[src/rtl/bram_reader_if.sv]
// Stream/command/RAM-side signal bundle for bram_reader.
//   cmd_*   : burst command (start address, length) with valid/ready
//   raddr   : read address toward the bramsd instance
//   rdata   : read data from the bramsd instance (2-cycle latency)
//   out_*   : output word stream with valid/ready backpressure
//   busy    : engine has an accepted burst not yet fully delivered
// Modport master is the reader engine; slave is the RAM/consumer side.
interface bram_reader_if #(
  parameter int ADDR_ = 8,
  parameter int DATA_ = 8
);
  logic             cmd_valid;
  logic             cmd_ready;
  logic [ADDR_-1:0] cmd_addr;
  logic [ADDR_:0]   cmd_len;
  logic [ADDR_-1:0] raddr;
  logic [DATA_-1:0] rdata;
  logic             out_valid;
  logic             out_ready;
  logic [DATA_-1:0] out_data;
  logic             out_last;
  logic             busy;

  modport master (
    input  cmd_valid, cmd_addr, cmd_len, rdata, out_ready,
    output cmd_ready, raddr, out_valid, out_data, out_last, busy
  );

  modport slave (
    output cmd_valid, cmd_addr, cmd_len, rdata, out_ready,
    input  cmd_ready, raddr, out_valid, out_data, out_last, busy
  );
endinterface

[src/rtl/bram_reader.sv]
// Read-side burst engine for a bramsd semi dual port RAM.
// Accepts (start address, length) bursts, walks the RAM read address,
// tracks the fixed 2-cycle read latency with a tag shift register and
// buffers returned words in a 4-entry output FIFO (output register included)
// so the consumer can apply full backpressure.
// Ports:
//   clk  : clock shared with the bramsd instance
//   rst  : synchronous reset, active high
//   bus  : bram_reader_if.master (command, RAM address/data, stream, busy)
//
// state | meaning
// IDLE  | waiting for a command, cmd_ready high
// ISSUE | walking addresses, one read per cycle while credit allows
// DRAIN | all reads issued, waiting for tags, FIFO and output to empty
module bram_reader #(
  parameter int ADDR_ = 8,
  parameter int DATA_ = 8
) (
  input  logic           clk,
  input  logic           rst,
  bram_reader_if.master  bus
);

  localparam int          FIFO_DEPTH = 4;
  localparam logic [ADDR_:0] MAX_LEN = {1'b1, {ADDR_{1'b0}}};

  typedef enum logic [1:0] {IDLE, ISSUE, DRAIN} state_e;

  state_e           state_q, state_d;
  logic [ADDR_-1:0] cur_q, cur_d;
  logic [ADDR_:0]   rem_q, rem_d;
  logic             busy_q, busy_d;
  // Index 0 = one cycle after issue, index 1 = rdata valid this cycle.
  logic [1:0]       tv_q, tv_d;
  logic [1:0]       tl_q, tl_d;

  logic [DATA_-1:0] fifo_data_q [FIFO_DEPTH];
  logic [DATA_-1:0] fifo_data_d [FIFO_DEPTH];
  logic             fifo_last_q [FIFO_DEPTH];
  logic             fifo_last_d [FIFO_DEPTH];
  logic [1:0]       wr_ptr_q, wr_ptr_d;
  logic [1:0]       rd_ptr_q, rd_ptr_d;
  logic [2:0]       cnt_q, cnt_d;
  logic             ov_q, ov_d;
  logic [DATA_-1:0] od_q, od_d;
  logic             ol_q, ol_d;

  logic             cmd_ready;
  logic             accept;
  logic [ADDR_:0]   len_clamp;
  logic [2:0]       used_w;
  logic             issue;
  logic             drained;
  logic             push, pop, load_out, from_buf, bypass, buf_wr;

  assign cmd_ready = (state_q == IDLE) && !rst;
  assign accept    = bus.cmd_valid && cmd_ready;
  assign len_clamp = (bus.cmd_len > MAX_LEN) ? MAX_LEN : bus.cmd_len;

  // Credit counts everything that will eventually need a FIFO slot:
  // buffered words, the output register and reads still in the RAM pipe.
  assign used_w  = cnt_q + 3'(ov_q) + 3'(tv_q[0]) + 3'(tv_q[1]);
  assign issue   = (state_q == ISSUE) && (used_w < 3'(FIFO_DEPTH));
  assign drained = (tv_q == 2'b00) && (cnt_q == 3'd0) && !ov_q;

  assign push     = tv_q[1];
  assign pop      = ov_q && bus.out_ready;
  assign load_out = !ov_q || pop;
  assign from_buf = load_out && (cnt_q != 3'd0);
  assign bypass   = load_out && (cnt_q == 3'd0) && push;
  assign buf_wr   = push && !bypass;

  always_comb begin
    state_d = state_q;
    cur_d   = cur_q;
    rem_d   = rem_q;
    busy_d  = busy_q;
    tv_d    = {tv_q[0], issue};
    tl_d    = {tl_q[0], issue && (rem_q == (ADDR_+1)'(1))};
    case (state_q)
      IDLE: begin
        if (accept && (bus.cmd_len != '0)) begin
          state_d = ISSUE;
          cur_d   = bus.cmd_addr;
          rem_d   = len_clamp;
          busy_d  = 1'b1;
        end
      end
      ISSUE: begin
        if (issue) begin
          cur_d = cur_q + 1'b1;
          rem_d = rem_q - 1'b1;
          if (rem_q == (ADDR_+1)'(1)) state_d = DRAIN;
        end
      end
      DRAIN: begin
        if (drained) state_d = IDLE;
      end
      default: state_d = IDLE;
    endcase
    if (pop && ol_q) busy_d = 1'b0;
  end

  always_ff @(posedge clk) begin
    if (rst) begin
      state_q <= IDLE;
      cur_q   <= '0;
      rem_q   <= '0;
      busy_q  <= 1'b0;
      tv_q    <= 2'b00;
      tl_q    <= 2'b00;
    end else begin
      state_q <= state_d;
      cur_q   <= cur_d;
      rem_q   <= rem_d;
      busy_q  <= busy_d;
      tv_q    <= tv_d;
      tl_q    <= tl_d;
    end
  end

  // Output register is the FIFO head; a word arriving into an empty FIFO
  // goes straight into it so the first word appears one cycle after rdata.
  always_comb begin
    fifo_data_d = fifo_data_q;
    fifo_last_d = fifo_last_q;
    wr_ptr_d    = wr_ptr_q;
    rd_ptr_d    = rd_ptr_q;
    ov_d        = ov_q;
    od_d        = od_q;
    ol_d        = ol_q;
    if (buf_wr) begin
      fifo_data_d[wr_ptr_q] = bus.rdata;
      fifo_last_d[wr_ptr_q] = tl_q[1];
      wr_ptr_d              = wr_ptr_q + 2'd1;
    end
    if (from_buf) rd_ptr_d = rd_ptr_q + 2'd1;
    cnt_d = cnt_q + 3'(buf_wr) - 3'(from_buf);
    if (load_out) begin
      if (from_buf) begin
        ov_d = 1'b1;
        od_d = fifo_data_q[rd_ptr_q];
        ol_d = fifo_last_q[rd_ptr_q];
      end else if (push) begin
        ov_d = 1'b1;
        od_d = bus.rdata;
        ol_d = tl_q[1];
      end else begin
        ov_d = 1'b0;
        ol_d = 1'b0;
      end
    end
  end

  always_ff @(posedge clk) begin
    if (rst) begin
      for (int i = 0; i < FIFO_DEPTH; i++) begin
        fifo_data_q[i] <= '0;
        fifo_last_q[i] <= 1'b0;
      end
      wr_ptr_q <= '0;
      rd_ptr_q <= '0;
      cnt_q    <= '0;
      ov_q     <= 1'b0;
      od_q     <= '0;
      ol_q     <= 1'b0;
    end else begin
      fifo_data_q <= fifo_data_d;
      fifo_last_q <= fifo_last_d;
      wr_ptr_q    <= wr_ptr_d;
      rd_ptr_q    <= rd_ptr_d;
      cnt_q       <= cnt_d;
      ov_q        <= ov_d;
      od_q        <= od_d;
      ol_q        <= ol_d;
    end
  end

  assign bus.cmd_ready = cmd_ready;
  assign bus.raddr     = cur_q;
  assign bus.out_valid = ov_q;
  assign bus.out_data  = od_q;
  assign bus.out_last  = ol_q;
  assign bus.busy      = busy_q;

endmodule

[src/flat_wrapper.sv]
// flat-port wrapper written by rule: the top's interface ports become plain ports
module bram_reader_flat 
#(
  parameter int ADDR_ = 8,
  parameter int DATA_ = 8
)
  (clk, rst, bus_cmd_valid, bus_cmd_addr, bus_cmd_len, bus_rdata, bus_out_ready, bus_cmd_ready, bus_raddr, bus_out_valid, bus_out_data, bus_out_last, bus_busy);
  bram_reader_if #(.ADDR_(ADDR_), .DATA_(DATA_)) bus_i ();
  input  logic clk;
  input  logic rst;
  input wire logic [$bits(bus_i.cmd_valid)-1:0] bus_cmd_valid;
  input wire logic [$bits(bus_i.cmd_addr)-1:0] bus_cmd_addr;
  input wire logic [$bits(bus_i.cmd_len)-1:0] bus_cmd_len;
  input wire logic [$bits(bus_i.rdata)-1:0] bus_rdata;
  input wire logic [$bits(bus_i.out_ready)-1:0] bus_out_ready;
  output wire logic [$bits(bus_i.cmd_ready)-1:0] bus_cmd_ready;
  output wire logic [$bits(bus_i.raddr)-1:0] bus_raddr;
  output wire logic [$bits(bus_i.out_valid)-1:0] bus_out_valid;
  output wire logic [$bits(bus_i.out_data)-1:0] bus_out_data;
  output wire logic [$bits(bus_i.out_last)-1:0] bus_out_last;
  output wire logic [$bits(bus_i.busy)-1:0] bus_busy;
  assign bus_i.cmd_valid = bus_cmd_valid;
  assign bus_i.cmd_addr = bus_cmd_addr;
  assign bus_i.cmd_len = bus_cmd_len;
  assign bus_i.rdata = bus_rdata;
  assign bus_i.out_ready = bus_out_ready;
  assign bus_cmd_ready = bus_i.cmd_ready;
  assign bus_raddr = bus_i.raddr;
  assign bus_out_valid = bus_i.out_valid;
  assign bus_out_data = bus_i.out_data;
  assign bus_out_last = bus_i.out_last;
  assign bus_busy = bus_i.busy;
  bram_reader #(.ADDR_(ADDR_), .DATA_(DATA_)) u_core (.clk(clk), .rst(rst), .bus(bus_i));
endmodule
[config.mk]
export PLATFORM = ihp-sg13g2
export DESIGN_NAME = bram_reader_flat
export DESIGN_NICKNAME = d
export VERILOG_FILES = /design/src/rtl/bram_reader_if.sv /design/src/rtl/bram_reader.sv /design/src/flat_wrapper.sv
export SDC_FILE = /design/constraint.sdc
export NUM_CORES = 1
export LEC_CHECK = 0
export ABC_CLOCK_PERIOD_IN_PS = 3660
export BUFFER_PORTS_ARGS = -buffer_cell sg13g2_buf_1
export CAP_MARGIN = 20
export CORE_ASPECT_RATIO = 1.2
export CORE_UTILIZATION = 43
export DETAILED_ROUTE_END_ITERATION = 7
export PLACE_DENSITY = 0.71
export SLEW_MARGIN = 40
export SYNTH_ARGS = -nofsm -noshare
export SYNTH_HDL_FRONTEND = slang
export SYNTH_SLANG_ARGS = --single-unit
[constraint.sdc]
create_clock -name clk -period 3.66 [get_ports clk]
set_clock_uncertainty 0.15 [all_clocks]
set_input_delay 0.183 -clock clk [delete_from_list [all_inputs] [get_ports clk]]
set_output_delay 0.183 -clock clk [all_outputs]
set_load 0.01 [all_outputs]
[ihp-sg13g2_excerpts/config.mk]
# Excerpt of ihp-sg13g2/config.mk
# A value set with ?= is a default, which the design's own settings replace.
export DONT_USE_CELLS += \
sg13g2_lgcp_1 \
sg13g2_sighold \
sg13g2_slgcp_1 \
sg13g2_dfrbp_2
export CORE_MARGIN ?= 17.5
export PLACE_DENSITY ?= 0.65
export MIN_ROUTING_LAYER    ?= Metal2
export MAX_ROUTING_LAYER    ?= Metal5
[ihp-sg13g2_excerpts/tech.lef]
# Excerpt of ihp-sg13g2/lef/sg13g2_tech.lef
LAYER Metal1
  TYPE ROUTING ;
  DIRECTION HORIZONTAL ;
  PITCH 0.42 ;
  WIDTH 0.16 ;
END Metal1
LAYER Metal2
  TYPE ROUTING ;
  DIRECTION VERTICAL ;
  PITCH 0.48 ;
  WIDTH 0.20 ;
END Metal2
LAYER Metal3
  TYPE ROUTING ;
  DIRECTION HORIZONTAL ;
  PITCH 0.42 ;
  WIDTH 0.20 ;
END Metal3
LAYER Metal4
  TYPE ROUTING ;
  DIRECTION VERTICAL ;
  PITCH 0.48 ;
  WIDTH 0.20 ;
END Metal4
LAYER Metal5
  TYPE ROUTING ;
  DIRECTION HORIZONTAL ;
  PITCH 0.42 ;
  WIDTH 0.20 ;
END Metal5
# Excerpt of ihp-sg13g2/lef/sg13g2_stdcell.lef
SITE CoreSite
  CLASS CORE ;
  SIZE 0.48 BY 3.78 ;
END CoreSite
[ihp-sg13g2_excerpts/setRC.tcl]
# Excerpt of ihp-sg13g2/setRC.tcl
# kohm/um and pF/um, for estimates until the routed wires are extracted.
set_layer_rc -layer Metal2 -resistance 2.53519E-03 -capacitance 1.69121E-04
set_layer_rc -layer Metal3 -resistance 1.54329E-03 -capacitance 1.82832E-04
set_layer_rc -layer Metal4 -resistance 6.31424E-04 -capacitance 1.66454E-04
set_layer_rc -layer Metal5 -resistance 6.84051E-04 -capacitance 8.57431E-05
set_wire_rc -signal -resistance 2.07259E-03 -capacitance 1.73072E-04
set_wire_rc -clock -resistance 2.48603E-03 -capacitance 1.44812E-04
[ihp-sg13g2_excerpts/cells.lib]
/* An excerpt, not the whole library; the values are those that the flow read. It holds, for a
   selection of cell families, the type with the most total area after synthesis of run 1. It also
   covers part of the worst setup path after layout of run 1. Some of that path's arcs have their
   delay table, in full. The other tables are samples, cut to their first index points. Everything
   else is left out. */
/* ihp-sg13g2/lib/sg13g2_stdcell_typ_1p20V_25C.lib */
library (sg13g2_stdcell_typ_1p20V_25C) {
  delay_model : table_lookup;
  capacitive_load_unit (1,pf);
  leakage_power_unit : "1pW";
  time_unit : "1ns";
  voltage_unit : "1V";
  input_threshold_pct_fall : 50;
  input_threshold_pct_rise : 50;
  nom_temperature : 25;
  nom_voltage : 1.2;
  output_threshold_pct_fall : 50;
  output_threshold_pct_rise : 50;
  slew_lower_threshold_pct_fall : 20;
  slew_lower_threshold_pct_rise : 20;
  slew_upper_threshold_pct_fall : 80;
  slew_upper_threshold_pct_rise : 80;
  operating_conditions (sg13g2_stdcell_typ_1p20V_25C) {
    process : 1;
    temperature : 25;
    voltage : 1.2;
  }
  power_lut_template (POWER_7x7ds1) {
    variable_1 : input_transition_time;
    variable_2 : total_output_net_capacitance;
  }
  lu_table_template (TIMING_DELAY_7x7ds1) {
    variable_1 : input_net_transition;
    variable_2 : total_output_net_capacitance;
  }
  power_lut_template (passive_POWER_7x1ds1) {
    variable_1 : input_transition_time;
  }
  cell (sg13g2_a21oi_1) {
    area : 9.072;
    cell_leakage_power : 114.477;
    pin (Y) {
      direction : "output";
      function : "!((A1*A2)+B1)";
      max_capacitance : 0.3;
      internal_power () {
        related_pin : "B1";
        rise_power (POWER_7x7ds1) {
          index_1 ("0.0186, 0.0966");
          index_2 ("0.001, 0.0234");
          values ( \
            "0.00220478, 0.00264468", \
            "0.00214634, 0.00240001" \
          );
        }
      }
    }
    pin (A1) {
      direction : "input";
      capacitance : 0.00301392;
    }
    pin (A2) {
      direction : "input";
      capacitance : 0.00304949;
    }
    pin (B1) {
      direction : "input";
      capacitance : 0.00287829;
    }
  }
  cell (sg13g2_buf_1) {
    area : 7.2576;
    pin (X) {
      direction : "output";
      function : "A";
      max_capacitance : 0.3;
      timing () {
        related_pin : "A";
        timing_sense : positive_unate;
        timing_type : combinational;
        cell_rise (TIMING_DELAY_7x7ds1) {
          index_1 ("0.0186, 0.0966, 0.174, 0.3294, 0.6408, 1.263, 2.5074");
          index_2 ("0.001, 0.0234, 0.039, 0.0648, 0.108, 0.18, 0.3");
          values ( \
            "0.0497009, 0.115315, 0.158891, 0.230819, 0.350969, 0.551218, 0.884669", \
            "0.0829743, 0.149228, 0.192875, 0.26469, 0.385024, 0.585176, 0.91895", \
            "0.103788, 0.170779, 0.214343, 0.286279, 0.406452, 0.606907, 0.940268", \
            "0.132908, 0.202704, 0.246186, 0.317797, 0.437829, 0.63809, 0.971759", \
            "0.172056, 0.249008, 0.292117, 0.363637, 0.483223, 0.683356, 1.01661", \
            "0.224761, 0.315172, 0.358203, 0.429152, 0.5489, 0.747993, 1.08054", \
            "0.295565, 0.406667, 0.45348, 0.525325, 0.64542, 0.845755, 1.1786" \
          );
        }
      }
    }
    pin (A) {
      direction : "input";
      capacitance : 0.00226339;
    }
  }
  cell (sg13g2_dfrbpq_1) {
    area : 48.9888;
    cell_leakage_power : 510.516;
    pin (Q) {
      direction : "output";
      function : "IQ";
      max_capacitance : 0.3;
      timing () {
        related_pin : "CLK";
        timing_sense : non_unate;
        timing_type : rising_edge;
        cell_rise (TIMING_DELAY_7x7ds1) {
          index_1 ("0.0186, 0.0966, 0.174, 0.3294, 0.6408, 1.263, 2.5074");
          index_2 ("0.001, 0.0234, 0.039, 0.0648, 0.108, 0.18, 0.3");
          values ( \
            "0.156312, 0.221556, 0.264872, 0.336742, 0.456284, 0.655461, 0.98727", \
            "0.193883, 0.259702, 0.303134, 0.374646, 0.494267, 0.693571, 1.02603", \
            "0.219552, 0.28525, 0.328671, 0.400172, 0.519756, 0.718981, 1.05283", \
            "0.258003, 0.323679, 0.367198, 0.438686, 0.558207, 0.75734, 1.0894", \
            "0.313349, 0.378983, 0.422406, 0.494019, 0.613563, 0.812697, 1.14462", \
            "0.389671, 0.455303, 0.498808, 0.570266, 0.689911, 0.889149, 1.22102", \
            "0.492522, 0.55849, 0.601935, 0.673454, 0.793027, 0.992345, 1.32417" \
          );
        }
      }
    }
    pin (CLK) {
      direction : "input";
      capacitance : 0.00276968;
      internal_power () {
        rise_power (passive_POWER_7x1ds1) {
          index_1 ("0.0186, 0.0966");
          values ( \
            "0.0110468, 0.0106605" \
          );
        }
      }
    }
    pin (D) {
      direction : "input";
      capacitance : 0.00141962;
    }
    pin (RESET_B) {
      direction : "input";
      capacitance : 0.00508666;
    }
    ff (IQ,IQN) {
      clear : "RESET_B'";
      clocked_on : "CLK";
      next_state : "D";
    }
  }
  cell (sg13g2_mux2_1) {
    area : 18.144;
    cell_leakage_power : 246.339;
    pin (X) {
      direction : "output";
      function : "(!S*A0)+(S*A1)";
      max_capacitance : 0.3;
    }
    pin (A0) {
      direction : "input";
      capacitance : 0.00278055;
    }
    pin (A1) {
      direction : "input";
      capacitance : 0.00288461;
    }
    pin (S) {
      direction : "input";
      capacitance : 0.00505031;
    }
  }
  cell (sg13g2_nand2_1) {
    area : 7.2576;
    cell_leakage_power : 81.2456;
    pin (Y) {
      direction : "output";
      function : "!(A*B)";
      max_capacitance : 0.3;
    }
    pin (A) {
      direction : "input";
      capacitance : 0.00288593;
    }
    pin (B) {
      direction : "input";
      capacitance : 0.00297812;
    }
  }
  cell (sg13g2_o21ai_1) {
    area : 9.072;
    pin (Y) {
      direction : "output";
      function : "!((A1+A2)*B1)";
      max_capacitance : 0.3;
      timing () {
        related_pin : "A2";
        timing_sense : negative_unate;
        timing_type : combinational;
        cell_rise (TIMING_DELAY_7x7ds1) {
          index_1 ("0.0186, 0.0966, 0.174, 0.3294, 0.6408, 1.263, 2.5074");
          index_2 ("0.001, 0.0234, 0.039, 0.0648, 0.108, 0.18, 0.3");
          values ( \
            "0.0584838, 0.216364, 0.323736, 0.501108, 0.797254, 1.29094, 2.11355", \
            "0.0878974, 0.251992, 0.359716, 0.537206, 0.834034, 1.32767, 2.1505", \
            "0.108542, 0.286795, 0.394957, 0.572486, 0.869307, 1.3633, 2.186", \
            "0.138326, 0.351492, 0.466028, 0.646014, 0.942668, 1.43697, 2.25916", \
            "0.182284, 0.454787, 0.590403, 0.787454, 1.09313, 1.58775, 2.4096", \
            "0.246029, 0.602823, 0.773941, 1.01491, 1.36082, 1.8818, 2.7062", \
            "0.341258, 0.812032, 1.03885, 1.34698, 1.78162, 2.39048, 3.28783" \
          );
        }
      }
    }
    pin (A1) {
      direction : "input";
      capacitance : 0.00337155;
    }
    pin (A2) {
      direction : "input";
      capacitance : 0.0033406;
    }
    pin (B1) {
      direction : "input";
      capacitance : 0.00320963;
    }
  }
}
Word level (Yosys, flattened, before mapping)
Index checks and enable logic that the tools add are counted.
{"block": "op_classes", "magnitude_cmp": 5, "bitwise": 2, "n_eq_ne": 7, "n_mux": 30, "reduce_logical": 30, "add_sub_neg": 9}
{"op": "two-way mux 8 bit", "count": 7}
{"op": "bitwise mux 32 bit", "count": 1}
{"op": "two-way mux 9 bit", "count": 3}
{"op": "case mux 9 bit (2 select lines)", "count": 1}
{"op": "binary-select mux 8 bit (select 2 bit)", "count": 1}
{"op": "demux 8 bit (select 2 bit)", "count": 1}
{"op": "case mux 8 bit (2 select lines)", "count": 1}
{"op": "logical AND 1 bit", "count": 14}
{"op": "adder 3 x 1 -> 3 bit", "count": 4}
{"op": "== test 9 x 1 -> 1 bit, second input constant", "count": 1}
{"op": "greater-than comparator 9 bit, second input constant", "count": 1}
{"op": "nonzero test 9 bit", "count": 1}
{"op": "subtractor 9 x 1 -> 9 bit, second input constant", "count": 1}
{"op": "adder 8 x 1 -> 8 bit, second input constant", "count": 1}
{"op": "two-way mux 2 bit", "count": 4}
{"op": "two-way mux 1 bit", "count": 7}
{"op": ">= comparator 3 bit, second input constant", "count": 2}
{"op": "inverter 2 -> 3 bit", "count": 2}
{"op": "case mux 2 bit (3 select lines)", "count": 1}
{"op": "adder 2 x 1 -> 2 bit, second input constant", "count": 2}
{"op": "bitwise mux 4 bit", "count": 1}
{"op": "zero test 2 bit", "count": 2}
{"op": "inequality test 2 x 1 -> 1 bit, second input constant", "count": 2}
{"op": "inequality test 2 bit, second input constant", "count": 2}
{"op": "16 further kinds", "count": 20}
{"block": "word_totals", "reg_bits": 77, "input_bits": 29}

Depth between registers and ports, before layout
Gate-level depths: netlist of run 1.
{"block": "depth", "depth_word": 8, "ltp_mapped": 9, "depth_no_buf": 6}

Worst setup path before layout of run 1
No wires, ideal clock.
{"block": "synth_path", "path_kind": "reg2reg", "from": "register u_core.tv_q[1]", "to": "register u_core.cur_q[0] (netlist: u_core.bus.raddr[0])", "arrival_ns": 1.122, "setup_slack_ns": 2.249, "synth_period_minus_slack_ns": 1.411, "stages_incl_launch_ff": 9, "path_cell_list": "dfrbpq_1 > buf_16 > o21ai_1 > a221oi_1 > or3_1 > and2_1 > buf_4 > mux2_1 > a221oi_1"}
{"block": "synth_via", "elab_chain_len": 5}
{"element": "from (decl)", "line": "bram_reader.sv:34", "rtl": "logic [1:0] tv_q, tv_d;"}
{"element": "from (signal assigned)", "line": "bram_reader.sv:117", "rtl": "tv_q <= tv_d;"}
{"element": "adder 3 x 1 -> 3 bit", "line": "bram_reader.sv:62", "rtl": "assign used_w = cnt_q + 3'(ov_q) + 3'(tv_q[0]) + 3'(tv_q[1]);"}
{"element": "less-than comparator 3 bit", "line": "bram_reader.sv:63", "rtl": "assign issue = (state_q == ISSUE) && (used_w < 3'(FIFO_DEPTH));"}
{"element": "logical AND 1 bit", "line": "bram_reader.sv:63"}
{"element": "inequality test 2 x 1 -> 1 bit (no source line)"}
{"element": "AND reduction 3 bit (no source line)"}
{"element": "to (signal assigned)", "line": "bram_reader.sv:114", "rtl": "cur_q <= cur_d;"}
{"element": "to (decl)", "line": "bram_reader.sv:30", "rtl": "logic [ADDR_-1:0] cur_q, cur_d;"}
No other way between the ends.
A chain may end at the register's enable or synchronous reset.

Worst setup path in the final report of run 1
{"block": "layout_path", "from": "register u_core.tv_q[1]", "to": "register u_core.rem_q[4]"}
{"block": "layout_via", "elab_chain_len": 5}
{"element": "adder 3 x 1 -> 3 bit", "line": "bram_reader.sv:62"}
{"element": "less-than comparator 3 bit", "line": "bram_reader.sv:63"}
{"element": "logical AND 1 bit", "line": "bram_reader.sv:63"}
{"element": "inequality test 2 x 1 -> 1 bit (no source line)"}
{"element": "AND reduction 3 bit (no source line)"}
{"element": "to (signal assigned)", "line": "bram_reader.sv:115", "rtl": "rem_q <= rem_d;"}
{"element": "to (decl)", "line": "bram_reader.sv:31", "rtl": "logic [ADDR_:0] rem_q, rem_d;"}
No other way between the ends.

Cells and area after synthesis of run 1, for the excerpt's cell types
{"cell_type": "dfrbpq_1", "count": 77, "total_area_um2": 3772.1}
{"cell_type": "a21oi_1", "count": 47, "total_area_um2": 426.4}
{"cell_type": "nand2_1", "count": 53, "total_area_um2": 384.7}
{"cell_type": "mux2_1", "count": 21, "total_area_um2": 381.0}
{"cell_type": "o21ai_1", "count": 36, "total_area_um2": 326.6}
{"cell_type": "buf_1", "count": 20, "total_area_um2": 145.2}
{"cell_type": "types not in the excerpt (32)", "count": 223, "total_area_um2": 2530.9}
{"cell_type": "total", "count": 477, "total_area_um2": 7966.8}

Slew, load and delay along the final worst setup path of run 1
Extracted parasitics: loads include the wires, and delays are computed at the effective capacitance, not at the whole load.
{"block": "layout_launch", "path_kind": "reg2reg", "launch_clk_at_ns": 0.2900}
{"cell_type": "dfrbpq_1", "pins": "CLK->Q", "edges": "rise->rise", "input_wire_delay_ns": 0.0000, "input_slew_ns": 0.0269, "fanout": 5, "load_pF": 0.0176, "cell_delay_ns": 0.2086, "t_out_ns": 0.4986}
{"cell_type": "buf_1", "pins": "A->X", "edges": "rise->rise", "input_wire_delay_ns": 0.0001, "input_slew_ns": 0.0792, "fanout": 5, "load_pF": 0.0246, "cell_delay_ns": 0.1448, "t_out_ns": 0.6435}
{"cell_type": "o21ai_1", "pins": "A1->Y", "edges": "rise->fall", "input_wire_delay_ns": 0.0006, "input_slew_ns": 0.1068, "fanout": 1, "load_pF": 0.0035, "cell_delay_ns": 0.0870, "t_out_ns": 0.7311}
{"cell_type": "a221oi_1", "pins": "B1->Y", "edges": "fall->rise", "input_wire_delay_ns": 0.0000, "input_slew_ns": 0.0488, "fanout": 3, "load_pF": 0.0136, "cell_delay_ns": 0.2193, "t_out_ns": 0.9505}
{"cell_type": "o21ai_1", "pins": "A2->Y", "edges": "rise->fall", "input_wire_delay_ns": 0.0001, "input_slew_ns": 0.2285, "fanout": 1, "load_pF": 0.0049, "cell_delay_ns": 0.1039, "t_out_ns": 1.0546}
{"cell_type": "o21ai_1", "pins": "A2->Y", "edges": "fall->rise", "input_wire_delay_ns": 0.0000, "input_slew_ns": 0.0629, "fanout": 4, "load_pF": 0.0185, "cell_delay_ns": 0.2010, "t_out_ns": 1.2556}
{"cell_type": "buf_1", "pins": "A->X", "edges": "rise->rise", "input_wire_delay_ns": 0.0004, "input_slew_ns": 0.2113, "fanout": 7, "load_pF": 0.0242, "cell_delay_ns": 0.1806, "t_out_ns": 1.4365}
{"cell_type": "buf_1", "pins": "A->X", "edges": "rise->rise", "input_wire_delay_ns": 0.0002, "input_slew_ns": 0.1060, "fanout": 5, "load_pF": 0.0210, "cell_delay_ns": 0.1446, "t_out_ns": 1.5814}
{"cell_type": "o21ai_1", "pins": "A1->Y", "edges": "rise->fall", "input_wire_delay_ns": 0.0002, "input_slew_ns": 0.0935, "fanout": 1, "load_pF": 0.0045, "cell_delay_ns": 0.0881, "t_out_ns": 1.6697}
{"cell_type": "a21oi_1", "pins": "A2->Y", "edges": "fall->rise", "input_wire_delay_ns": 0.0000, "input_slew_ns": 0.0521, "fanout": 1, "load_pF": 0.0035, "cell_delay_ns": 0.0818, "t_out_ns": 1.7516}
{"block": "layout_capture", "arrival_ns": 1.7516, "required_time_ns": 3.6707, "setup_slack_ns": 1.9191}

==> tab_implementation.tex, run 1 <==
\begin{tabular}{lr}
\hline
Metric & Value \\
\hline
\multicolumn{2}{l}{\textbf{Outcome}} \\
Outcome & finished, violations left \\
Violations in the final reports & fanout limit \\
\multicolumn{2}{l}{\textbf{Setup path}} \\
Largest stage delay on the critical path & roughly 0.22 ns \\
Worst path arrival time & approximately 1.8 ns \\
Sort of element at the start of the critical path & flip-flop \\
Cell chain of the critical path & buf\_1, o21ai\_1, a221oi\_1, o21ai\_1, o21ai\_1, buf\_1, buf\_1, o21ai\_1, a21oi\_1 \\
Most used cell along the critical path & o21ai\_1 \\
Critical path's top delay family & compound AO/OA/AOI/OAI gates \\
Worst Setup Path Type & reg -> reg \\
WP buf/inv & 3 \\
Flop2flop setup slack & between 1.5 and 2 ns \\
Maximum fanout encountered on the critical timing path & 7 \\
Sort of element at the end of the critical path & flip-flop \\
Data required time at the worst endpoint & between 3 and 4 ns \\
Cell at the slowest stage of the critical path & a221oi\_1 \\
\multicolumn{2}{l}{\textbf{Global route}} \\
Peak-usage layer in the global routing report & Metal2 \\
Vias in the first global route & approximately 3900 \\
Number of antenna violations at the first check in global routing & 0 \\
First-pass GRT wire length & approximately 24000 um \\
Pin count of the biggest net entering global routing & 17 \\
Metal2 Track Usage GR & 0.198 \\
GR Layer Usage Metal4 & 0.000471 \\
Final global-route overflow total & 0 \\
Metal3 layer usage reported by global route & 0.0998 \\
All-layer global routing usage & 0.0713 \\
\multicolumn{2}{l}{\textbf{Final layout}} \\
Net count, final & about 660 \\
Filler cell count & 1003 \\
Share of post-route cells with drive strength above 1 & 0.0409 \\
Layout overhead on the synthesized area & 22.0\% \\
Diodes inserted & 0 \\
Final core area utilization & 0.532 \\
\multicolumn{2}{l}{\textbf{Floorplanning}} \\
Die footprint & between 0.02 and 0.03 mm\^{}2 \\
Tap cell count & 0 \\
Total I/O pin count & just under 50 \\
Die Span X & between 150 and 200 um \\
Vertical extent of the die & approximately 180 um \\
Starting density of the core & 0.436 \\
Site row count & 39 \\
Floorplan Core Area & about 0.018 mm\^{}2 \\
\multicolumn{2}{l}{\textbf{STA}} \\
Shortest period the worst path allows & approximately 1.7 ns \\
Accumulated negative setup slack & 0 ns \\
Pins over their fanout limit & 1 \\
Tcrit/Tclk final & 0.476 \\
Hold violation count in the final report & 0 \\
Number of setup violations in the final report & 0 \\
Actual transition at the worst max-transition pin & $\sim$0.35 ns \\
Total count of max-transition violations in the final report & 0 \\
Fmax achieved & about 0.57 GHz \\
Relative slew margins & 0.862 \\
Unrepaired setup endpoints after global routing & false \\
\multicolumn{2}{l}{\textbf{Synth}} \\
Synth Register Bits & between 70 and 80 \\
Most used standard cells in the synthesized netlist & 77 x dfrbpq\_1, 53 x nand2\_1, 47 x a21oi\_1, 42 x nor2\_1, 36 x o21ai\_1 \\
Cell Area, Synth & 0.00797 mm\^{}2 \\
Cell type with the largest total area after synthesis & dfrbpq\_1 \\
Avg Cell Area, Syn & between 15 and 20 um\^{}2 \\
Mapped Cells & about 480 \\
Synth top area share & 0.473 \\
Number of distinct standard cells referenced by the synthesized netlist & 38 \\
Most common cell in the synthesized netlist & dfrbpq\_1 \\
Most used flip-flop cell after synthesis & dfrbpq\_1 \\
Cell types occupying the most area after synthesis & dfrbpq\_1 47\%, a21oi\_1 5.4\%, nand2\_1 4.8\% \\
Sequential element share of the synthesized area & 0.473 \\
Warning count from the yosys run & 1 \\
\multicolumn{2}{l}{\textbf{Detailed routing}} \\
Post-route antenna net violation count & 0 \\
Total length of routed wires & approximately 15000 um \\
Router iterations before antenna repair & 4 \\
First DRT Iteration DRCs & about 250 \\
Metal2 layer wirelength in the final routing & about 8300 um \\
Length of routed Metal3 wiring & around 5800 um \\
Ratio of routed vias to standard cells & 5.90 \\
Number of remaining DRC errors & 0 \\
Number of vias in the routed layout & 3745 \\
Routed wire length on Metal4 & $\sim$540 um \\
Average routed wire per standard cell & about 23 um \\
\multicolumn{2}{l}{\textbf{Pwr}} \\
Power Total & between 2 and 2.5 mW \\
Peak VDD IR & roughly 0.0056 V \\
Power density over cell area & approximately 230 mW/mm\^{}2 \\
Leakage component of the power & around 590 nW \\
\multicolumn{2}{l}{\textbf{Clock tree}} \\
Register clock-pin slew on the reported worst setup and hold paths & about 0.030 ns \\
Number of buffers inserted by post-CTS setup repair & 0 \\
CTS Buf Count & 17 \\
Clock net sink count & between 70 and 80 \\
Htree depth & 4 \\
Resized Gates After CTS & 0 \\
Insertion delay of the later-clocked pin in the worst-skew pair & around 0.29 ns \\
Root cell of the clock tree & buf\_8 \\
Clock tree from TritonCTS & built \\
Maximum count of clock buffers along a single path & 2 \\
\multicolumn{2}{l}{\textbf{Min path}} \\
Hold/Removal Path Class & in -> reg \\
\multicolumn{2}{l}{\textbf{Place}} \\
Final HPWL DP & about 11000 um \\
Port-buffer cells & 48 \\
Routability congestion estimate & roughly 0.52 \\
\multicolumn{2}{l}{\textbf{Job}} \\
MaxCap Viol Count & 0 \\
\hline
\end{tabular}
==> worst paths after layout <==
path / endpoint / startpoint / cells past startpoint
worst max register to register: u_core.rem_q[4]$_SDFFE_PP0P_ / u_core.tv_q[1]$_SDFF_PP0_ / 9
worst max-delay path: u_core.rem_q[4]$_SDFFE_PP0P_ / u_core.tv_q[1]$_SDFF_PP0_ / 9
worst min-delay path: u_core.rem_q[8]$_SDFFE_PP0P_ / bus_cmd_len[8] / 3
worst min register to register: u_core.tl_q[1]$_SDFF_PP0_ / u_core.tl_q[0]$_SDFF_PP0_ / 1
==> cell type report <==
type	instances	area, um^2	share of cell area
tie	77	559	0.0575
timing repair buffer	102	885	0.0911
sequential	77	3770	0.388
inverter	11	61.7	0.00635
multi-input combinational	348	3670	0.378
clock buffer	17	749	0.0771
clock inverter	3	16.3	0.00168
==> worst min-delay path, stage by stage <==
cell,delay [ns]
buf_1,0.08
a22oi_1,0.09
o21ai_1,0.07
==> what timing repair did <==
| action | in CTS | in global routing |
|---|---|---|
| endpoints found under the hold margin | 26 | 1 |
| hold buffers | 15 | 1 |
| endpoints found under the setup margin | 0 | 0 |
==> registers in the layout, indices dropped and copies added (netlist names) <==
name and cells:
u_core.cnt_q 3, u_core.fifo_data_q 32, u_core.tv_q 2, u_core.bus.out_data 8
u_core.bus.out_last 1, u_core.wr_ptr_q 2, u_core.bus.busy 1, u_core.rem_q 9
u_core.rd_ptr_q 2, u_core.fifo_last_q 4, u_core.bus.raddr 8, u_core.state_q 2
u_core.bus.out_valid 1, u_core.tl_q 2
==> routing by layer <==
metal   vias up  share of wire
Metal5        -              0
Metal2     1707           0.57
Metal4        0          0.037
Metal3       87           0.40
Metal1     1951              -
==> per-stage QoR <==
step                      instance area, um^2  hold WS [ns]  cells  worst slack (ns)
final                                    9720        0.0260    635              1.92
after global routing                     9720        0.0283    635              1.74
after CTS                                9700       0.00123    634              1.91
after detailed placement                 8690        0.0989    599              1.94
after global placement                   8690        0.0994    599              2.00
after floorplan                          8520        0.0964    553              2.25
==> logic make-up (layout without fill, tap and decap cells) <==
group,count (synthesis),count (layout),share of synthesized area
flip-flops,77,77,0.473
other,1,77,0.000911
multiplexers,30,30,0.0909
AO/OA/AOI/OAI,110,110,0.138
buffers and inverters,51,133,0.0647
AND/OR/NAND/NOR,202,202,0.221
XOR/XNOR,6,6,0.0109
==> placed cells by master, fill, tap and decap left out, types with 13 or more instances in the layout <==
cell / instances
mux2_1: 21
buf_16: 16
dlygate4sd3_1: 16
tiehi: 77
nand2_1: 53
and2_1: 19
nand2b_1: 18
o21ai_1: 36
inv_1: 13
buf_1: 86
nor3_1: 20
dfrbpq_1: 77
nor2_1: 42
a21oi_1: 47
==> power by group <==
part / internal, mW / switching (mW)
sequential: 1.17 / 0.0168
clock: 0.655 / 0.270
combinational: 0.0658 / 0.0885
Note: power is estimated with default switching activity, not from simulation.
==> inputs of run 2 (changes only) <==
- ABC_CLOCK_PERIOD_IN_PS: 3660 -> 1800
- clock period: 3.66 -> 1.8 ns (I/O delays scaled with it)
==> tab_implementation.tex, run 2 (synthesis results as in run 1) <==
\begin{tabular}{lr}
\hline
Metric & Value \\
\hline
\multicolumn{2}{l}{\textbf{STA}} \\
Pins over their fanout limit & 1 (unchanged) \\
Hold violation count in the final report & 0 (unchanged) \\
Fmax achieved & 0.622 GHz (+8.3\%) \\
Accumulated negative setup slack & 0 ns (unchanged) \\
Smallest setup slack after layout & 0.193 ns (-1.73 ns) \\
Relative slew margins & 0.870 (+0.00834) \\
Unrepaired setup endpoints after global routing & false \\
Number of setup violations in the final report & 0 (unchanged) \\
Total count of max-transition violations in the final report & 0 (unchanged) \\
Tcrit/Tclk final & 0.893 (+0.417) \\
Shortest period the worst path allows & 1.61 ns (-0.134 ns) \\
Actual transition at the worst max-transition pin & 0.326 ns (-0.0209 ns) \\
\multicolumn{2}{l}{\textbf{Clock tree}} \\
Clock net sink count & 77 (unchanged) \\
Register clock-pin slew on the reported worst setup and hold paths & 0.03 ns (about the same) \\
CTS Buf Count & 17 (unchanged) \\
Root cell of the clock tree & buf\_8 \\
Htree depth & 4 (unchanged) \\
Insertion delay of the later-clocked pin in the worst-skew pair & 0.30 ns (about the same) \\
Resized Gates After CTS & 0 (unchanged) \\
Clock tree from TritonCTS & built \\
Maximum count of clock buffers along a single path & 2 (unchanged) \\
\multicolumn{2}{l}{\textbf{Detailed routing}} \\
First DRT Iteration DRCs & 232 (-5.7\%) \\
Post-route antenna net violation count & 0 (unchanged) \\
Ratio of routed vias to standard cells & 5.80 (-1.6\%) \\
Router iterations before antenna repair & 4 (unchanged) \\
Total length of routed wires & 15000 um (+1.9\%) \\
Average routed wire per standard cell & 23.1 um (+0.17\%) \\
Number of remaining DRC errors & 0 (unchanged) \\
Number of vias in the routed layout & 3748 (+0.080\%) \\
\multicolumn{2}{l}{\textbf{Setup path}} \\
FF-to-FF Start & u\_core.cnt\_q[1]\$\_SDFF\_PP0\_ \\
Worst Setup Path Type & reg -> reg \\
Worst Reg-to-Reg Cells & 8 (-1) \\
Reg2Reg Capture Point & u\_core.fifo\_data\_q[25]\$\_SDFFE\_PP0P\_ \\
Sort of element at the end of the critical path & flip-flop \\
Data required time at the worst endpoint & 1.81 ns (-1.86 ns) \\
Maximum fanout encountered on the critical timing path & 7 (unchanged) \\
Worst path arrival time & 1.61 ns (-0.14 ns) \\
Flop2flop setup slack & 0.19 ns (-1.73 ns) \\
Sort of element at the start of the critical path & flip-flop \\
\multicolumn{2}{l}{\textbf{Min path}} \\
Origin of the worst min-delay path & bus\_cmd\_len[0] \\
Hold/Removal Path Class & in -> reg \\
Hold Path Sink & u\_core.rem\_q[0]\$\_SDFFE\_PP0P\_ \\
Worst Hold Path Cells & 6 (+3) \\
\multicolumn{2}{l}{\textbf{Pwr}} \\
Share of power burned in combinational logic & 0.071 (+0.003) \\
Power density over cell area & 469 mW/mm\^{}2 (+100\%) \\
Net Sw Power & 773 uW (+110\%) \\
Flop pwr share & 0.522 (-0.003) \\
Internal Pwr Total & 3.87 mW (+100\%) \\
Part of the total power dissipated in the clock network & 0.407 (about the same) \\
Peak VDD IR & 0.00790 V (+42\%) \\
Leakage component of the power & 583 nW (-0.95\%) \\
Power Total & 4.64 mW (+100\%) \\
Switching share of total power & 0.166 (+0.00138) \\
\multicolumn{2}{l}{\textbf{Final layout}} \\
Cell Count, Final, Fillers Out & 646 (+1.7\%) \\
Largest registers & u\_core.fifo\_data\_q (32), u\_core.rem\_q (9) \\
Register containing the most flip-flops in the final layout & u\_core.fifo\_data\_q \\
Share of post-route cells with drive strength above 1 & 0.0464 (+0.00549) \\
Combined flip-flop and latch cell area & 0.00377 mm\^{}2 (unchanged) \\
Diodes inserted & 0 (unchanged) \\
Most common cell after layout, fill and taps aside & buf\_1 \\
Flip-flop count of the largest register after layout & 32 (unchanged) \\
Filler cell count & 986 (-1.7\%) \\
Net count, final & 674 (+1.7\%) \\
Area used by multi-input combinational logic & 0.00367 mm\^{}2 (unchanged) \\
Top library cells by usage in the layout, fill and taps aside & 82 x buf\_1, 77 x dfrbpq\_1, 77 x tiehi \\
Layout overhead on the synthesized area & 24.3\% \\
\multicolumn{2}{l}{\textbf{Job}} \\
MaxCap Viol Count & 0 (unchanged) \\
\multicolumn{2}{l}{\textbf{Global route}} \\
Number of antenna violations at the first check in global routing & 0 (unchanged) \\
Vias in the first global route & 3821 (-0.83\%) \\
Pin count of the biggest net entering global routing & 17 (unchanged) \\
First-pass GRT wire length & 24400 um (+0.12\%) \\
Final global-route overflow total & 0 (unchanged) \\
All-layer global routing usage & 0.0726 (+0.00125) \\
\multicolumn{2}{l}{\textbf{Floorplanning}} \\
Die footprint & 0.0293 mm\^{}2 (unchanged) \\
Vertical extent of the die & 184 um (unchanged) \\
Die Span X & 159 um (unchanged) \\
Floorplan Core Area & 0.0183 mm\^{}2 (unchanged) \\
Tap cell count & 0 (unchanged) \\
Starting density of the core & 0.436 (unchanged) \\
Total I/O pin count & 49 (unchanged) \\
Site row count & 39 (unchanged) \\
\multicolumn{2}{l}{\textbf{Place}} \\
Routability congestion estimate & 0.517 (-0.84\%) \\
Count of placed standard cells including taps & 599 (unchanged) \\
Worst setup slack before clock tree synthesis & 0.208 ns (-1.73 ns) \\
Port-buffer cells & 48 (unchanged) \\
Final HPWL DP & 11300 um (+0.51\%) \\
\multicolumn{2}{l}{\textbf{Outcome}} \\
Violations in the final reports & fanout limit \\
Outcome & finished, violations left \\
\hline
\end{tabular}
## run 2: how the worst max path moves through the flow
| stage | to | cells after the start | slack, ns | from |
|---|---|---|---|---|
| 6_report | u_core.fifo_data_q[25]$_SDFFE_PP0P_ | 8 | 0.19 | u_core.cnt_q[1]$_SDFF_PP0_ |
| 4_1_cts | u_core.bus.raddr[1]$_SDFFE_PP0P_ | 7 | 0.20 | u_core.tv_q[1]$_SDFF_PP0_ |
| 3_3_place_gp | u_core.bus.out_data[2]$_SDFFE_PP0P_ | 7 | 0.22 | u_core.bus.out_valid$_SDFFE_PP0P_ |
| 5_1_grt | u_core.fifo_data_q[25]$_SDFFE_PP0P_ | 8 | 0.07 | u_core.cnt_q[1]$_SDFF_PP0_ |
| 2_1_floorplan | u_core.bus.raddr[0]$_SDFFE_PP0P_ | 8 | 0.39 | u_core.tv_q[1]$_SDFF_PP0_ |
| 3_5_place_dp | u_core.bus.out_data[7]$_SDFFE_PP0P_ | 7 | 0.21 | u_core.cnt_q[1]$_SDFF_PP0_ |
## run 2: stage by stage
stage / util / hold WS [ns] / instance area (um^2)
2_1_floorplan: - / 0.0458 / 8520
3_3_place_gp: 0.476 / 0.100 / 8700
3_5_place_dp: 0.476 / 0.105 / 8700
4_1_cts: 0.542 / 0.0526 / 9900
5_1_grt: 0.542 / 0.0707 / 9900
6_report: 0.542 / 0.0611 / 9900
## run 2: final cells by class
cell class | instances | share of cell area
clock inverter | 3 | 0.00165
multi-input combinational | 348 | 0.371
timing repair buffer | 113 | 0.108
sequential | 77 | 0.381
clock buffer | 17 | 0.0757
inverter | 11 | 0.00623
tie | 77 | 0.0564
## run 2: layer usage
layer | track usage | up-vias | wire length [um] | part of all wire
Metal5 | 0 | - | 0 | 0
Metal4 | 0 | 0 | 383 | 0.026
Metal3 | 0.0964 | 74 | 5880 | 0.39
Metal2 | 0.209 | 1691 | 8690 | 0.58
Metal1 | - | 1983 | - | -
## run 2: power groups by stage
stage / Sequential [mW] / Combinational [mW] / Clock, mW
after floorplan: 2.43 / 0.219 / 0
final: 2.42 / 0.331 / 1.89
after detailed placement: 2.44 / 0.293 / 0
after global placement: 2.44 / 0.287 / 0
after CTS: 2.42 / 0.329 / 1.92
after global routing: 2.43 / 0.371 / 1.98
## run 2: worst max-delay path: stages, from the launching register on
cell	delay (ns)
dfrbpq_1	0.24
buf_1	0.12
nor3_1	0.08
a21oi_2	0.12
nor2b_1	0.16
nor2b_2	0.21
buf_1	0.18
nand2_1	0.09
a21oi_1	0.11
## run 2: timing repair
action                                 4_1_cts  5_1_grt
endpoints found under the hold margin       56        0
hold buffers                                27        0
setup buffers                                0        0
==> inputs of run 3 (changes only) <==
- ABC_CLOCK_PERIOD_IN_PS: 1800 -> 1700
- CORE_ASPECT_RATIO: 1.2 -> 0.9
- clock period: 1.8 -> 1.7 ns (I/O delays scaled with it)
==> tab_implementation.tex, run 3 (synthesis results as in run 1) <==
\begin{tabular}{lr}
\hline
Metric & Value \\
\hline
\multicolumn{2}{l}{\textbf{STA}} \\
Fmax achieved & 0.647 GHz (+4.0\%) \\
Unrepaired setup endpoints after global routing & false \\
Total count of max-transition violations in the final report & 0 (unchanged) \\
Accumulated negative setup slack & 0 ns (unchanged) \\
Pins over their fanout limit & 1 (unchanged) \\
Actual transition at the worst max-transition pin & 0.267 ns (-0.0586 ns) \\
Hold violation count in the final report & 0 (unchanged) \\
Relative slew margins & 0.893 (+0.0234) \\
Number of setup violations in the final report & 0 (unchanged) \\
Shortest period the worst path allows & 1.55 ns (-0.0616 ns) \\
Tcrit/Tclk final & 0.909 (+0.0163) \\
\multicolumn{2}{l}{\textbf{Floorplanning}} \\
Site row count & 33 (-15\%) \\
Die footprint & 0.0293 mm\^{}2 (about the same) \\
Floorplan Core Area & 0.0178 mm\^{}2 (-2.3\%) \\
Total I/O pin count & 49 (unchanged) \\
Tap cell count & 0 (unchanged) \\
Die Span X & 178 um (+12\%) \\
Vertical extent of the die & 164 um (-11\%) \\
Starting density of the core & 0.447 (+0.0101) \\
\multicolumn{2}{l}{\textbf{Pwr}} \\
Peak VDD IR & 0.00875 V (+11\%) \\
Power density over cell area & 494 mW/mm\^{}2 (+5.3\%) \\
Switching share of total power & 0.168 (+0.00199) \\
Part of the total power dissipated in the clock network & 0.408 (about the same) \\
Internal Pwr Total & 4.10 mW (+6.0\%) \\
Power Total & 4.93 mW (+6.2\%) \\
Flop pwr share & 0.520 (-0.002) \\
Leakage component of the power & 549 nW (-5.9\%) \\
Net Sw Power & 830 uW (+7.5\%) \\
Share of power burned in combinational logic & 0.072 (about the same) \\
\multicolumn{2}{l}{\textbf{Final layout}} \\
Filler cell count & 966 (-2.0\%) \\
Flip-flop count of the largest register after layout & 32 (unchanged) \\
Largest registers & u\_core.fifo\_data\_q (32), u\_core.rem\_q (9) \\
Register containing the most flip-flops in the final layout & u\_core.fifo\_data\_q \\
Diodes inserted & 0 (unchanged) \\
Final Instance Area & 0.00999 mm\^{}2 (+0.84\%) \\
Top library cells by usage in the layout, fill and taps aside & 93 x buf\_1, 77 x dfrbpq\_1, 77 x tiehi \\
Most common cell after layout, fill and taps aside & buf\_1 \\
Layout overhead on the synthesized area & 25.3\% \\
Net count, final & 683 (+1.3\%) \\
Share of post-route cells with drive strength above 1 & 0.0412 (-0.00522) \\
\multicolumn{2}{l}{\textbf{Detailed routing}} \\
Router iterations before antenna repair & 4 (unchanged) \\
First DRT Iteration DRCs & 177 (-24\%) \\
Number of remaining DRC errors & 0 (unchanged) \\
Ratio of routed vias to standard cells & 5.72 (-1.5\%) \\
Post-route antenna net violation count & 0 (unchanged) \\
Average routed wire per standard cell & 22.7 um (-2.1\%) \\
Number of vias in the routed layout & 3745 (-0.080\%) \\
Total length of routed wires & 14800 um (-0.78\%) \\
\multicolumn{2}{l}{\textbf{Place}} \\
Post-detailed-placement cell area & 0.00876 mm\^{}2 (+0.77\%) \\
Port-buffer cells & 48 (unchanged) \\
Final HPWL DP & 11100 um (-1.8\%) \\
Routability congestion estimate & 0.462 (-11\%) \\
\multicolumn{2}{l}{\textbf{Setup path}} \\
Sort of element at the start of the critical path & flip-flop \\
Data required time at the worst endpoint & 1.71 ns (-0.10 ns) \\
Maximum fanout encountered on the critical timing path & 7 (unchanged) \\
Worst path arrival time & 1.56 ns (-0.05 ns) \\
Sort of element at the end of the critical path & flip-flop \\
Worst Setup Path Type & reg -> reg \\
\multicolumn{2}{l}{\textbf{Outcome}} \\
Violations in the final reports & fanout limit \\
Outcome & finished, violations left \\
\multicolumn{2}{l}{\textbf{Global route}} \\
First-pass GRT wire length & 24200 um (-0.68\%) \\
Number of antenna violations at the first check in global routing & 0 (unchanged) \\
Pin count of the biggest net entering global routing & 17 (unchanged) \\
All-layer global routing usage & 0.0720 (-0.000579) \\
Vias in the first global route & 3909 (+2.3\%) \\
Final global-route overflow total & 0 (unchanged) \\
\multicolumn{2}{l}{\textbf{Clock tree}} \\
Count of hold-fix buffers inserted at cts & 28 (+3.7\%) \\
Insertion delay of the later-clocked pin in the worst-skew pair & 0.29 ns (about the same) \\
Resized Gates After CTS & 0 (unchanged) \\
Clock tree from TritonCTS & built \\
Number of buffers inserted by post-CTS setup repair & 0 (unchanged) \\
Clock net sink count & 77 (unchanged) \\
CTS Buf Count & 17 (unchanged) \\
Register clock-pin slew on the reported worst setup and hold paths & 0.03 ns (about the same) \\
Htree depth & 4 (unchanged) \\
Maximum count of clock buffers along a single path & 2 (unchanged) \\
Root cell of the clock tree & buf\_8 \\
\multicolumn{2}{l}{\textbf{Min path}} \\
Hold/Removal Path Class & in -> reg \\
\multicolumn{2}{l}{\textbf{Job}} \\
MaxCap Viol Count & 0 (unchanged) \\
\hline
\end{tabular}
==> run 3: cell types whose count changed in the layout (fill, tap and decap cells not counted), sizes merged <==
cell,previous run,this run
dlygate4sd3,27,28
buf,103,111
==> run 3: final timing paths <==
| check | from | to | slack, ns | cells after the start |
|---|---|---|---|---|
| worst max-delay path | u_core.tv_q[0]$_SDFF_PP0_ | u_core.bus.raddr[4]$_SDFFE_PP0P_ | 0.15 | 6 |
| worst min-delay path | bus_cmd_len[0] | u_core.rem_q[0]$_SDFFE_PP0P_ | 0.07 | 6 |
| worst max register to register | u_core.tv_q[0]$_SDFF_PP0_ | u_core.bus.raddr[4]$_SDFFE_PP0P_ | 0.15 | 6 |
| worst min register to register | u_core.tl_q[0]$_SDFF_PP0_ | u_core.tl_q[1]$_SDFF_PP0_ | 0.12 | 1 |
==> run 3: final cells by class <==
class                      instances  area (um^2)  area share
timing repair buffer             122         1160       0.116
multi-input combinational        348         3670       0.368
clock inverter                     3         16.3     0.00164
inverter                          11         61.7     0.00618
tie                               77          559      0.0560
sequential                        77         3770       0.378
clock buffer                      17          749      0.0750
==> run 3: critical path: stages, from the launching register on <==
cell and delay [ns]:
dfrbpq_1 0.26, nand2_2 0.08, a221oi_1 0.25, or3_1 0.16, and2_1 0.17, a21o_1 0.24, o21ai_1 0.10
==> run 3: power by group through the flow <==
stage	Sequential, mW	Clock [mW]	Combinational [mW]
4_1_cts	2.56	2.04	0.352
3_5_place_dp	2.59	0	0.310
2_1_floorplan	2.57	0	0.232
6_report	2.56	2.01	0.354
5_1_grt	2.57	2.11	0.395
3_3_place_gp	2.58	0	0.305
==> run 3: layer usage <==
| metal | GRT usage | up-vias | wire length, um |
|---|---|---|---|
| Metal3 | 0.118 | 93 | 6640 |
| Metal2 | 0.175 | 1655 | 7750 |
| Metal1 | - | 1995 | - |
| Metal5 | 0 | - | 13 |
| Metal4 | 0 | 2 | 429 |
==> run 3: per-stage QoR <==
stage / hold WS (ns) / setup slack (ns) / cells / util
2_1_floorplan: 0.0408 / 0.289 / 553 / -
4_1_cts: 0.0336 / 0.137 / 655 / 0.560
6_report: 0.0651 / 0.154 / 655 / 0.560
3_3_place_gp: 0.103 / 0.227 / 607 / 0.491
5_1_grt: 0.0730 / 0.0110 / 655 / 0.560
3_5_place_dp: 0.111 / 0.152 / 607 / 0.491
